### src/rtl/vga_scanout.sv
// VGA raster scan-out: free-running h/v counters, one 16-bit VRAM word fetched per 5 pixels,
// three-stage pixel/sync pipeline so colour and sync leave the block aligned and registered.
module vga_scanout #(
    parameter int H_VISIBLE = 640,
    parameter int H_FRONT   = 16,
    parameter int H_SYNC    = 96,
    parameter int H_BACK    = 48,
    parameter int V_VISIBLE = 480,
    parameter int V_FRONT   = 10,
    parameter int V_SYNC    = 2,
    parameter int V_BACK    = 33
) (
    input  logic        clk,
    input  logic        reset,
    output logic [15:0] vram_address,
    output logic        vram_chipselect,
    input  logic [15:0] vram_readdata,
    output logic        vga_r,
    output logic        vga_g,
    output logic        vga_b,
    output logic        vga_hsync,
    output logic        vga_vsync,
    output logic        frame_start
);

    localparam int H_TOTAL = H_VISIBLE + H_FRONT + H_SYNC + H_BACK;
    localparam int V_TOTAL = V_VISIBLE + V_FRONT + V_SYNC + V_BACK;
    localparam int HW = (H_TOTAL > 1024) ? $clog2(H_TOTAL) : 10;
    localparam int VW = (V_TOTAL > 1024) ? $clog2(V_TOTAL) : 10;

    localparam logic [HW-1:0] H_LAST   = HW'(H_TOTAL - 1);
    localparam logic [HW-1:0] H_VIS    = HW'(H_VISIBLE);
    localparam logic [HW-1:0] HS_BEGIN = HW'(H_VISIBLE + H_FRONT);
    localparam logic [HW-1:0] HS_END   = HW'(H_VISIBLE + H_FRONT + H_SYNC);
    localparam logic [VW-1:0] V_LAST   = VW'(V_TOTAL - 1);
    localparam logic [VW-1:0] V_VIS    = VW'(V_VISIBLE);
    localparam logic [VW-1:0] VS_BEGIN = VW'(V_VISIBLE + V_FRONT);
    localparam logic [VW-1:0] VS_END   = VW'(V_VISIBLE + V_FRONT + V_SYNC);

    logic [HW-1:0] h_cnt;
    logic [VW-1:0] v_cnt;
    logic [2:0]    phase;
    logic [6:0]    col;
    logic          visible;
    logic          hsync_on;
    logic          vsync_on;
    logic          fetch;
    logic [15:0]   addr_hold;
    logic          load;
    logic          vis_d1;
    logic          vis_d2;
    logic          hs_d1;
    logic          hs_d2;
    logic          vs_d1;
    logic          vs_d2;
    logic [15:0]   word;

    // phase tracks h_cnt % 5 and col tracks h_cnt / 5, avoiding a divider
    always_ff @(posedge clk or posedge reset) begin
        if (reset) begin
            h_cnt <= '0;
            v_cnt <= '0;
            phase <= '0;
            col   <= '0;
        end else if (h_cnt == H_LAST) begin
            h_cnt <= '0;
            phase <= '0;
            col   <= '0;
            v_cnt <= (v_cnt == V_LAST) ? '0 : v_cnt + 1'b1;
        end else begin
            h_cnt <= h_cnt + 1'b1;
            if (phase == 3'd4) begin
                phase <= '0;
                col   <= col + 1'b1;
            end else begin
                phase <= phase + 1'b1;
            end
        end
    end

    always_comb begin
        visible         = (h_cnt < H_VIS) && (v_cnt < V_VIS);
        hsync_on        = (h_cnt >= HS_BEGIN) && (h_cnt < HS_END);
        vsync_on        = (v_cnt >= VS_BEGIN) && (v_cnt < VS_END);
        fetch           = !reset && visible && (phase == 3'd0);
        vram_chipselect = fetch;
        vram_address    = fetch ? {v_cnt[8:0], col} : addr_hold;
        frame_start     = !reset && (h_cnt == '0) && (v_cnt == '0);
    end

    always_ff @(posedge clk or posedge reset) begin
        if (reset) begin
            addr_hold <= '0;
        end else if (fetch) begin
            addr_hold <= vram_address;
        end
    end

    // Stage 1: RAM data in flight; stage 2: word register; stage 3: output registers.
    // The word shifts 3 bits per clock, so the next load lands as pixel 4 is emitted.
    always_ff @(posedge clk or posedge reset) begin
        if (reset) begin
            load      <= 1'b0;
            vis_d1    <= 1'b0;
            vis_d2    <= 1'b0;
            hs_d1     <= 1'b0;
            hs_d2     <= 1'b0;
            vs_d1     <= 1'b0;
            vs_d2     <= 1'b0;
            word      <= '0;
            vga_r     <= 1'b0;
            vga_g     <= 1'b0;
            vga_b     <= 1'b0;
            vga_hsync <= 1'b1;
            vga_vsync <= 1'b1;
        end else begin
            load      <= fetch;
            vis_d1    <= visible;
            vis_d2    <= vis_d1;
            hs_d1     <= hsync_on;
            hs_d2     <= hs_d1;
            vs_d1     <= vsync_on;
            vs_d2     <= vs_d1;
            word      <= load ? vram_readdata : {3'b000, word[15:3]};
            vga_r     <= vis_d2 & word[2];
            vga_g     <= vis_d2 & word[1];
            vga_b     <= vis_d2 & word[0];
            vga_hsync <= !hs_d2;
            vga_vsync <= !vs_d2;
        end
    end

endmodule

### config.mk
export PLATFORM = ihp-sg13g2
export DESIGN_NAME = vga_scanout
export DESIGN_NICKNAME = d
export VERILOG_FILES = /design/src/rtl/vga_scanout.sv
export SDC_FILE = /design/constraint.sdc
export NUM_CORES = 1
export LEC_CHECK = 0
export BUFFER_PORTS_ARGS = -buffer_cell sg13g2_buf_2
export CORE_MARGIN = 20
export CORE_UTILIZATION = 40
export CTS_CLUSTER_DIAMETER = 100
export DETAILED_ROUTE_END_ITERATION = 7
export PLACE_DENSITY = 0.7
export SLEW_MARGIN = 20
export SYNTH_ARGS = -nofsm -noshare
export SYNTH_HDL_FRONTEND = slang
export SYNTH_SLANG_ARGS = --single-unit
### constraint.sdc
create_clock -name clk -period 4.35 [get_ports clk]
set_input_delay 0.6525 -clock clk [delete_from_list [all_inputs] [get_ports clk]]
set_output_delay 0.6525 -clock clk [all_outputs]
set_load 0.01 [all_outputs]
Word level (Yosys, flattened, before mapping)
Cells that the tools add are included.
W data, S select, Z words.
- output and inout bits: 23
- flip-flop bits (word level): 74
- logic and storage cells: 56
- input port bits: 18
- equality and inequality tests: 3
- reduce and logical (&&, ||, !) cells: 14
- bitwise operators: 3
- mux-type cells: 8
- $add $sub $neg: 4
- order comparisons: 6
- operators with widths (cell ; number):
    $mux W16 ; 2
    $add A10 B1 Y10 const B ; 2
    $eq A10 B10 Y1 const B ; 2
    $logic_not A10 Y1 ; 2
    $lt A10 B10 Y1 const B ; 2
    $lt A10 B9 Y1 const B ; 2
    $mux W10 ; 2
    $mux W7 ; 2
    $ge A10 B10 Y1 const B ; 1
    $ge A10 B9 Y1 const B ; 1
    $add A7 B1 Y7 const B ; 1
    $logic_and A1 B1 Y1 ; 7
    $mux W3 ; 2
    $add A3 B1 Y3 const B ; 1
    $and A1 B1 Y1 ; 3
    $eq A3 B3 Y1 const B ; 1
    $logic_not A1 Y1 ; 3
    $logic_not A3 Y1 ; 1
    $reduce_bool A2 Y1 ; 1

Longest topological paths before layout
Gate-level depths: netlist (run 1).
- depth after elaboration: 5
- depth in mapped cells: 6
- gate-level depth less buffers: 4

Worst setup path before layout (run 1)
No wires, ideal clock.
- kind: in2out
- start point: input reset
- end point: output vram_address[0]
- stages: 5
- data arrival time: 1141 ps
- path buffers: 2
- data required time: 3697 ps
- path slack: 2556 ps
- cell sequence: nor2_1 nand3_1 buf_4 buf_8 mux2_1
- longest elaborated chain between the ends: 4
- RTL lines (what ; RTL line ; text):
    start, declared ; 14 ; input logic reset,
    $logic_not A1 Y1 (no source line) ; -- ;
    $logic_and A1 B1 Y1 (2 in a row) ; 85 ; fetch = !reset && visible && (phase == 3'd0);
    $mux W16 ; 87 ; vram_address = fetch ? {v_cnt[8:0], col} : addr_hold;
    end, declared ; 15 ; output logic [15:0] vram_address,
No other way between the ends.

Worst setup path in the final report (run 1)
- start point: register v_cnt[6]
- end point: output vram_address[10]
- longest elaborated chain between the ends: 5
- RTL lines (what ; RTL line ; text):
    start, declared ; 41 ; logic [VW-1:0] v_cnt;
    start signal, assigned ; 69 ; v_cnt <= (v_cnt == V_LAST) ? '0 : v_cnt + 1'b1;
    $lt A10 B9 Y1 ; 82 ; visible = (h_cnt < H_VIS) && (v_cnt < V_VIS);
    $logic_and A1 B1 Y1 ; 82 ;
    named net visible ; 44 ; logic visible;
    $logic_and A1 B1 Y1 (2 in a row) ; 85 ;
    $mux W16 ; 87 ;
The timed path passes the listed nets, and every way through them passes these cells.

==> run metrics, run 1 <==
Synth Instances 268; io pins 41; # diodes 0; WP data required 3.70 ns; Most Used Layer, Global Route Metal2; worst-case reg-to-reg path depth 6; Rel. slew slack 83.8%; min cycle time layout 2.81 ns; Max clock buf depth 2; share of layout cells above drive strength 1 17.5%; crit start category flip-flop; nets@finish 356; CTS H-tree lvls 4; DR pass1 iterations 4; crit path buf inv count 4; GRT Overall Usage 4.80%; Clock transition at path regs 0.03 ns; Die W 163 um; hpwl dp 6500 um; Clock Skew 0.00653 ns; peak supply drop 1.14 mV; Routability Congestion 0.476; cts hold-fix bufs 0; Layout area overhead 13.2%; crit end category output pin; # rows 31; worst r2r src v_cnt[6]; worst-path fanout max 8; CP cell instances and3_2 -> a221oi_1 -> nand3_1 -> buf_1 -> buf_1 -> buf_1 -> mux2_1 -> buf_2; CTS tree built; Final Cell Area 0.00680 sq mm; TritonCTS Buffers 17; status finished with violations; Die Area 0.0264 sq mm; final hold violation count 0; period utilisation layout 64.7%; Via density 6.27; post-synth top area share 60.4%; crit path kind flip-flop to output pin; Critical path origin v_cnt[6]; final wirelength 8740 um; first-pass GRT wire length 14200 um; Avg WL per Cell 25.6 um; Die Ht 163 um; drt drc 0; cell depth of the worst setup path 8; crit-path leading delay family buffers and inverters; Core ar. 0.0143 sq mm; I/O Buffers 40; Fmax 355 MHz; failing checks fanout limit; Final ANT Viol Nets 0; Tapcell Cnt 0; multi-input logic area 0.00216 sq mm; Pwr Density 205 mW/mm^2; crit path DAT 2.16 ns; CP dominant cell by count buf_1; # setup viols final 0; Root Driver buf_4; Metal3 Use GR 7.56%; Metal2 Use GR 12.2%; Cell Area, Synth 0.00601 sq mm; register area 0.00363 sq mm; Unique masters post-synth 29; Max-Cap Viols 0; largest net degree at the start of global routing 17; initial core utilization 42.0%; Clock Sinks 74; Post-Place Cell Area 0.00637 sq mm; Pleak 506 nW; number of setup buffers added after CTS 0; RSZ-0062 raised after global routing no; DR vias 2144; FILL cells 808; number of synthesis warnings 1; #FFs+latches synth 74; Least-Margin Pin Slew 0.406 ns; Skew-Pair Late Insertion Delay 0.33 ns; initial antenna violation count 0; final setup margin 1.54 ns; post-CTS sizing 0; vias in the first global route 2253; CP max stage delay 0.38 ns; Iter 0 DRT Violations 111; hold_sp vs_d1; Hold Crit Class flip-flop to flip-flop; Critical-path top delay cell nand3_1; Final Max Slew Viols 0; hold path depth 0; register area share after synthesis 60.4%; Synth Flop Type dfrbpq_1; area leader, netlist dfrbpq_1; GRT Metal4 Usage 0%; total chip power 0.00140 W; Avg Cell Area, Syn 22.4 sq um; Syn Nets 286; Synth area leaders dfrbpq_1, mux2_1, xor2_1; Placement Setup Slack 1.66 ns; post-route setup TNS 0 ns; GR Overflow Total 0; max-fanout violation count 1
[cells by family after synthesis]
| group | synth area share (%) |
|---|---|
| DFF | 60.4 |
| muxes | 13.6 |
| buffers and inverters | 3.75 |
| and+or+nand+nor | 14.4 |
| xor gates and xnor gates | 4.59 |
| AOI/OAI and AO/OA | 3.29 |
[area by class of cell]
class	instances	area share, %
Sequential cell	74	53.3
Multi-Input combinational cell	171	31.7
Timing Repair Buffer	64	7.90
Clock buffer	17	5.77
Inverter	10	0.801
Clock inverter	6	0.481
[final timing paths]
check,end,slack (ns)
max,vram_address[10],1.54
min,vs_d2,0.19
max reg2reg,addr_hold[7],2.67
min reg2reg,vs_d2,0.19
max in group asynchronous,addr_hold[9],2.89
min in group asynchronous,h_cnt[9],0.72
[registers in the layout, summed over array words and instances (netlist names), 3 cells and up]
| signal | cells |
|---|---|
| addr_hold | 16 |
| word | 16 |
| h_cnt | 10 |
| v_cnt | 10 |
| col | 7 |
| phase | 3 |
[power breakdown]
part / internal, W / switching [W] / total (W)
clock: 0.000281 / 0.000174 / 0.000455
combinational: 0.0000106 / 0.0000127 / 0.0000233
sequential: 0.000916 / 0.00000140 / 0.000918
[cells in the final DEF, fill, tap and decap left out, drive strengths merged]
master  instances
nand2          12
and2           13
a21oi           8
nor2b           1
dfrbpq         74
or3             2
and3            3
a21o            1
nor3            8
xnor2           9
a221oi          4
nand3           8
and4            6
buf            81
xor2           10
nor4           10
nor2           12
nand3b          1
nand2b          1
nand4           9
or2             2
o21ai           6
inv            16
mux2           45
[layer usage]
metal   up-vias  wire length [um]
Metal1     1160                 -
Metal2      966              4900
Metal3       18              3710
Metal4        0               128
Metal5        -                 0
[cells in the mapped netlist, types with 4 or more instances]
cell type  instances
mux2_1            45
nor4_1             8
nor2_1            12
a21oi_1            8
and4_1             6
a221oi_1           4
dfrbpq_1          74
nor3_1             8
buf_1              4
xnor2_1            9
and2_1            13
inv_1             10
nand4_1            9
xor2_1            10
nand2_1           12
o21ai_1            6
nand3_1            8
[per-stage QoR]
| stage | hold slack (ns) | instances | util [%] |
|---|---|---|---|
| global route | 0.194 | 342 | 47.6 |
| global placement | 0.186 | 319 | 44.6 |
| finish | 0.193 | 342 | 47.6 |
| detailed placement | 0.185 | 319 | 44.6 |
| floorplan | 0.184 | 268 | - |
| CTS | 0.193 | 342 | 47.6 |
Note: power is estimated with default switching activity, not from simulation.
==> run 2: changes to the inputs <==
PLACE_DENSITY = 0.72   (was 0.7)
clock period = 2.43 ns   (was 4.35 ns; I/O delays follow)
==> run 2 against run 1 <==
Effect of this change: the run still ends with fanout limit unresolved; final cell count up 0.58%; total power rose by 79%; critical path depth is 2 lower; cell area rose by 0.24%; combinational power rose by 82%; largest power group unchanged.
==> run metrics, run 2 (synthesis gave the netlist of run 1 again) <==
status finished with violations; failing checks fanout limit; multi-input logic area 0.00216 sq mm; WP data required 2.07 ns; final hold violation count 0; Via density 6.04; Pwr Density 367 mW/mm^2; dpl cells 321; GRT Overall Usage 4.82%; peak supply drop 3.25 mV; initial antenna violation count 0; CP max stage delay 0.35 ns; # diodes 0; TritonCTS Buffers 17; Avg WL per Cell 26.1 um; period utilisation layout 87.1%; DR vias 2078; post-CTS sizing 0; crit start category flip-flop; I/O Buffers 40; worst-path fanout max 8; Iter 0 DRT Violations 114; commonest cells after routing, fill and taps aside dfrbpq_1, mux2_1, buf_2; Skew-Pair Late Insertion Delay 0.33 ns; final wirelength 8970 um; Clock transition at path regs 0.03 ns; Core ar. 0.0143 sq mm; nets@finish 358; Final Max Slew Viols 0; vias in the first global route 2182; hold_sp vram_readdata[14]; CP cell instances and3_2 -> a221oi_1 -> nand3_1 -> buf_1 -> mux2_1 -> buf_2; # rows 31; DR pass1 iterations 4; commonest non-fill, non-tap cell in the layout dfrbpq_1; Top Registers addr_hold (16), word (16); Max clock buf depth 2; drt drc 0; Max-Cap Viols 0; Critical-path top delay cell nand3_1; Rel. slew slack 85.1%; hold path depth 2; first-pass GRT wire length 14100 um; hpwl dp 6530 um; CTS tree built; worst r2r src h_cnt[0]; io pins 41; Die W 163 um; Die Area 0.0264 sq mm; Fmax 472 MHz; crit path kind flip-flop to output pin; worst-case reg-to-reg path depth 5; min cycle time layout 2.12 ns; Critical path origin v_cnt[6]; share of layout cells above drive strength 1 17.7%; Post-Layout Cell Count 344; RSZ-0062 raised after global routing no; FILL cells 809; # setup viols final 0; Clock Skew 0.00394 ns; initial core utilization 42.0%; Tapcell Cnt 0; Die Ht 163 um; Final ANT Viol Nets 0; GR Overflow Total 0; Layout area overhead 13.4%; crit end category output pin; post-route setup TNS 0 ns; CTS H-tree lvls 4; Routability Congestion 0.483; Hold Crit Class primary input to flip-flop; total chip power 0.00250 W; Pleak 506 nW; register area 0.00363 sq mm; max-fanout violation count 1; cts hold-fix bufs 0; Clock Sinks 74; Post-Place Cell Area 0.00639 sq mm; crit path DAT 1.75 ns; Root Driver buf_4; number of setup buffers added after CTS 0; largest net degree at the start of global routing 17; Least-Margin Pin Slew 0.373 ns; Final Cell Area 0.00681 sq mm
[run 2: through the flow]
stage	hold slack (ns)	utilization, %	setup WS, ns
finish	0.184	47.7	0.313
global route	0.156	47.7	0.111
CTS	0.167	47.7	0.257
detailed placement	0.184	44.7	0.616
global placement	0.184	44.7	0.675
floorplan	0.184	-	0.570
[run 2: power by group]
part	total [W]	switching, W	internal, W
Clock	0.000812	0.000309	0.000502
Sequential	0.00164	0.00000272	0.00164
Combinational	0.0000424	0.0000229	0.0000194
[run 2: per-layer routing]
| metal | GRT usage (%) | routed length, um | vias up | part of all wire [%] |
|---|---|---|---|---|
| Metal1 | - | - | 1152 | - |
| Metal2 | 12.7 | 5010 | 907 | 56 |
| Metal3 | 7.25 | 3840 | 19 | 43 |
| Metal4 | 0 | 112 | 0 | 1.2 |
| Metal5 | 0 | 0 | - | 0 |
[run 2: layout make-up]
| type | instances | share of cell area (%) |
|---|---|---|
| multi-input combinational | 171 | 31.6 |
| sequential | 74 | 53.2 |
| clock buffer | 17 | 5.75 |
| clock inverter | 6 | 0.479 |
| inverter | 10 | 0.799 |
| timing repair buffer | 66 | 8.12 |
[run 2: final timing paths]
check,to,slack [ns]
worst max register to register,v_cnt[9],0.87
min in group asynchronous,col[2],0.33
worst min register to register,vs_d2,0.19
worst max-delay path,vram_address[13],0.31
max in group asynchronous,word[14],1.39
worst min-delay path,word[14],0.18
[run 2: worst max-delay path: cells and delay by family, from the launching register on]
| kind | cells | cell delay [ns] |
|---|---|---|
| buffers and inverters | 2 | 0.34 |
| AO/OA/AOI/OAI | 1 | 0.19 |
| multiplexers | 1 | 0.18 |
| flip-flops | 1 | 0.23 |
| AND/OR/NAND/NOR | 2 | 0.49 |
==> run 3: changes to the inputs <==
CORE_UTILIZATION = 52   (was 40)
PLACE_DENSITY = 0.88   (was 0.72)
==> run 3 against run 2 <==
Effect of this change: the run still ends with fanout limit unresolved; hold slack improved by 0.0017 ns; via count increased by 5.7%; fmax increased by 1.5%; first-iteration DRC count increased by 54%; sequential power about the same; highest routed layer is now Metal5; clock power about the same; clock skew about the same; critical path type unchanged.
==> run metrics, run 3 (synthesis gave the netlist of run 1 again) <==
status finished with violations; failing checks fanout limit; Core ar. 0.0109 sq mm; Clk pwr share 32.5%; crit end category output pin; Final ANT Viol Nets 0; nets@finish 359; commonest cells after routing, fill and taps aside dfrbpq_1, mux2_1, buf_2; TritonCTS Buffers 17; GR Overflow Total 0; WP data required 2.07 ns; drt drc 0; Clock Skew 0.00382 ns; Die Ht 147 um; # rows 27; min cycle time layout 2.09 ns; Rel. slew slack 86.1%; crit path buf inv count 2; Least-Margin Pin Slew 0.350 ns; final wirelength 9140 um; # diodes 0; DR pass1 iterations 4; vias in the first global route 2207; Layout area overhead 13.6%; Pleak 305 nW; CTS H-tree lvls 4; peak supply drop 3.31 mV; post-CTS sizing 0; Top Registers addr_hold (16), word (16); GRT Overall Usage 5.98%; Via density 6.37; DR vias 2197; Final Cell Area 0.00682 sq mm; max-fanout violation count 1; Die W 147 um; Max clock buf depth 2; Fmax 480 MHz; Psw 0.000336 W; Pwr Density 366 mW/mm^2; Clock transition at path regs 0.03 ns; I/O Buffers 40; Tapcell Cnt 0; Post-Place Cell Area 0.00640 sq mm; commonest non-fill, non-tap cell in the layout dfrbpq_1; first-pass GRT wire length 14500 um; Pint 0.00216 W; cts hold-fix bufs 0; final hold violation count 0; CP cell instances and3_2 -> a221oi_1 -> nand3_1 -> buf_1 -> mux2_1 -> buf_2; RSZ-0062 raised after global routing no; Max-Cap Viols 0; Iter 0 DRT Violations 176; Placement Setup Slack 0.684 ns; Reg power frac 65.8%; Die Area 0.0217 sq mm; CP max stage delay 0.32 ns; crit start category flip-flop; combinational power share 1.7%; switching share of power 13.4%; Critical-path top delay cell nand3_1; share of layout cells above drive strength 1 17.7%; hpwl dp 6860 um; Final Max Slew Viols 0; number of setup buffers added after CTS 0; Clock Sinks 74; initial core utilization 55.0%; Skew-Pair Late Insertion Delay 0.33 ns; crit path DAT 1.72 ns; largest net degree at the start of global routing 17; Final Util 62.4%; Root Driver buf_4; final setup margin 0.345 ns; CTS tree built; initial antenna violation count 0; total chip power 0.00250 W; crit-path leading delay family simple AND/OR/NAND/NOR gates; io pins 41; Avg WL per Cell 26.5 um; period utilisation layout 85.8%; # setup viols final 0; Hold Crit Class primary input to flip-flop; post-route setup TNS 0 ns; worst-path fanout max 8; Routability Congestion 0.498; crit path kind flip-flop to output pin
run 3: changes by cell type in the layout (fill, tap and decap cells not counted), sizes merged:
cell  before  now
buf       83   84
run 3: worst paths after layout:
kind | slack, ns | depth (start not counted) | to | from
hold reg to reg | 0.19 | 0 | hs_d2 | hs_d1
setup / recovery | 0.34 | 6 | vram_address[15] | v_cnt[6]
min in group asynchronous | 0.38 | 2 | h_cnt[5] | reset
max in group asynchronous | 1.44 | 5 | vga_b | reset
setup reg to reg | 0.87 | 5 | v_cnt[9] | h_cnt[1]
hold / removal | 0.19 | 2 | word[14] | vram_readdata[14]
run 3: layout make-up:
type / instances / area (sq um)
Multi-Input combinational cell: 171 / 2160
Inverter: 10 / 54.4
Clock inverter: 6 / 32.7
Sequential cell: 74 / 3630
Timing Repair Buffer: 67 / 561
Fill cell: 507 / 4100
Clock buffer: 17 / 392
run 3: through the flow:
stage,hold slack [ns],instances
floorplan,0.184,268
global placement,0.184,322
detailed placement,0.184,322
CTS,0.172,345
global route,0.152,345
finish,0.186,345
run 3: power by group through the flow:
stage | Clock (W) | Sequential (W) | Combinational [W]
final | 0.000812 | 0.00164 | 0.0000424
after global routing | 0.000876 | 0.00164 | 0.0000468
after CTS | 0.000829 | 0.00164 | 0.0000434
after detailed placement | 0 | 0.00166 | 0.0000432
after global placement | 0 | 0.00166 | 0.0000416
after floorplan | 0 | 0.00166 | 0.0000200
run 3: metal layers:
layer	GRT usage, %	up-vias	routed length, um
Metal5	0	-	1
Metal2	16.3	978	5220
Metal3	8.55	56	3660
Metal1	-	1161	-
Metal4	0	2	251
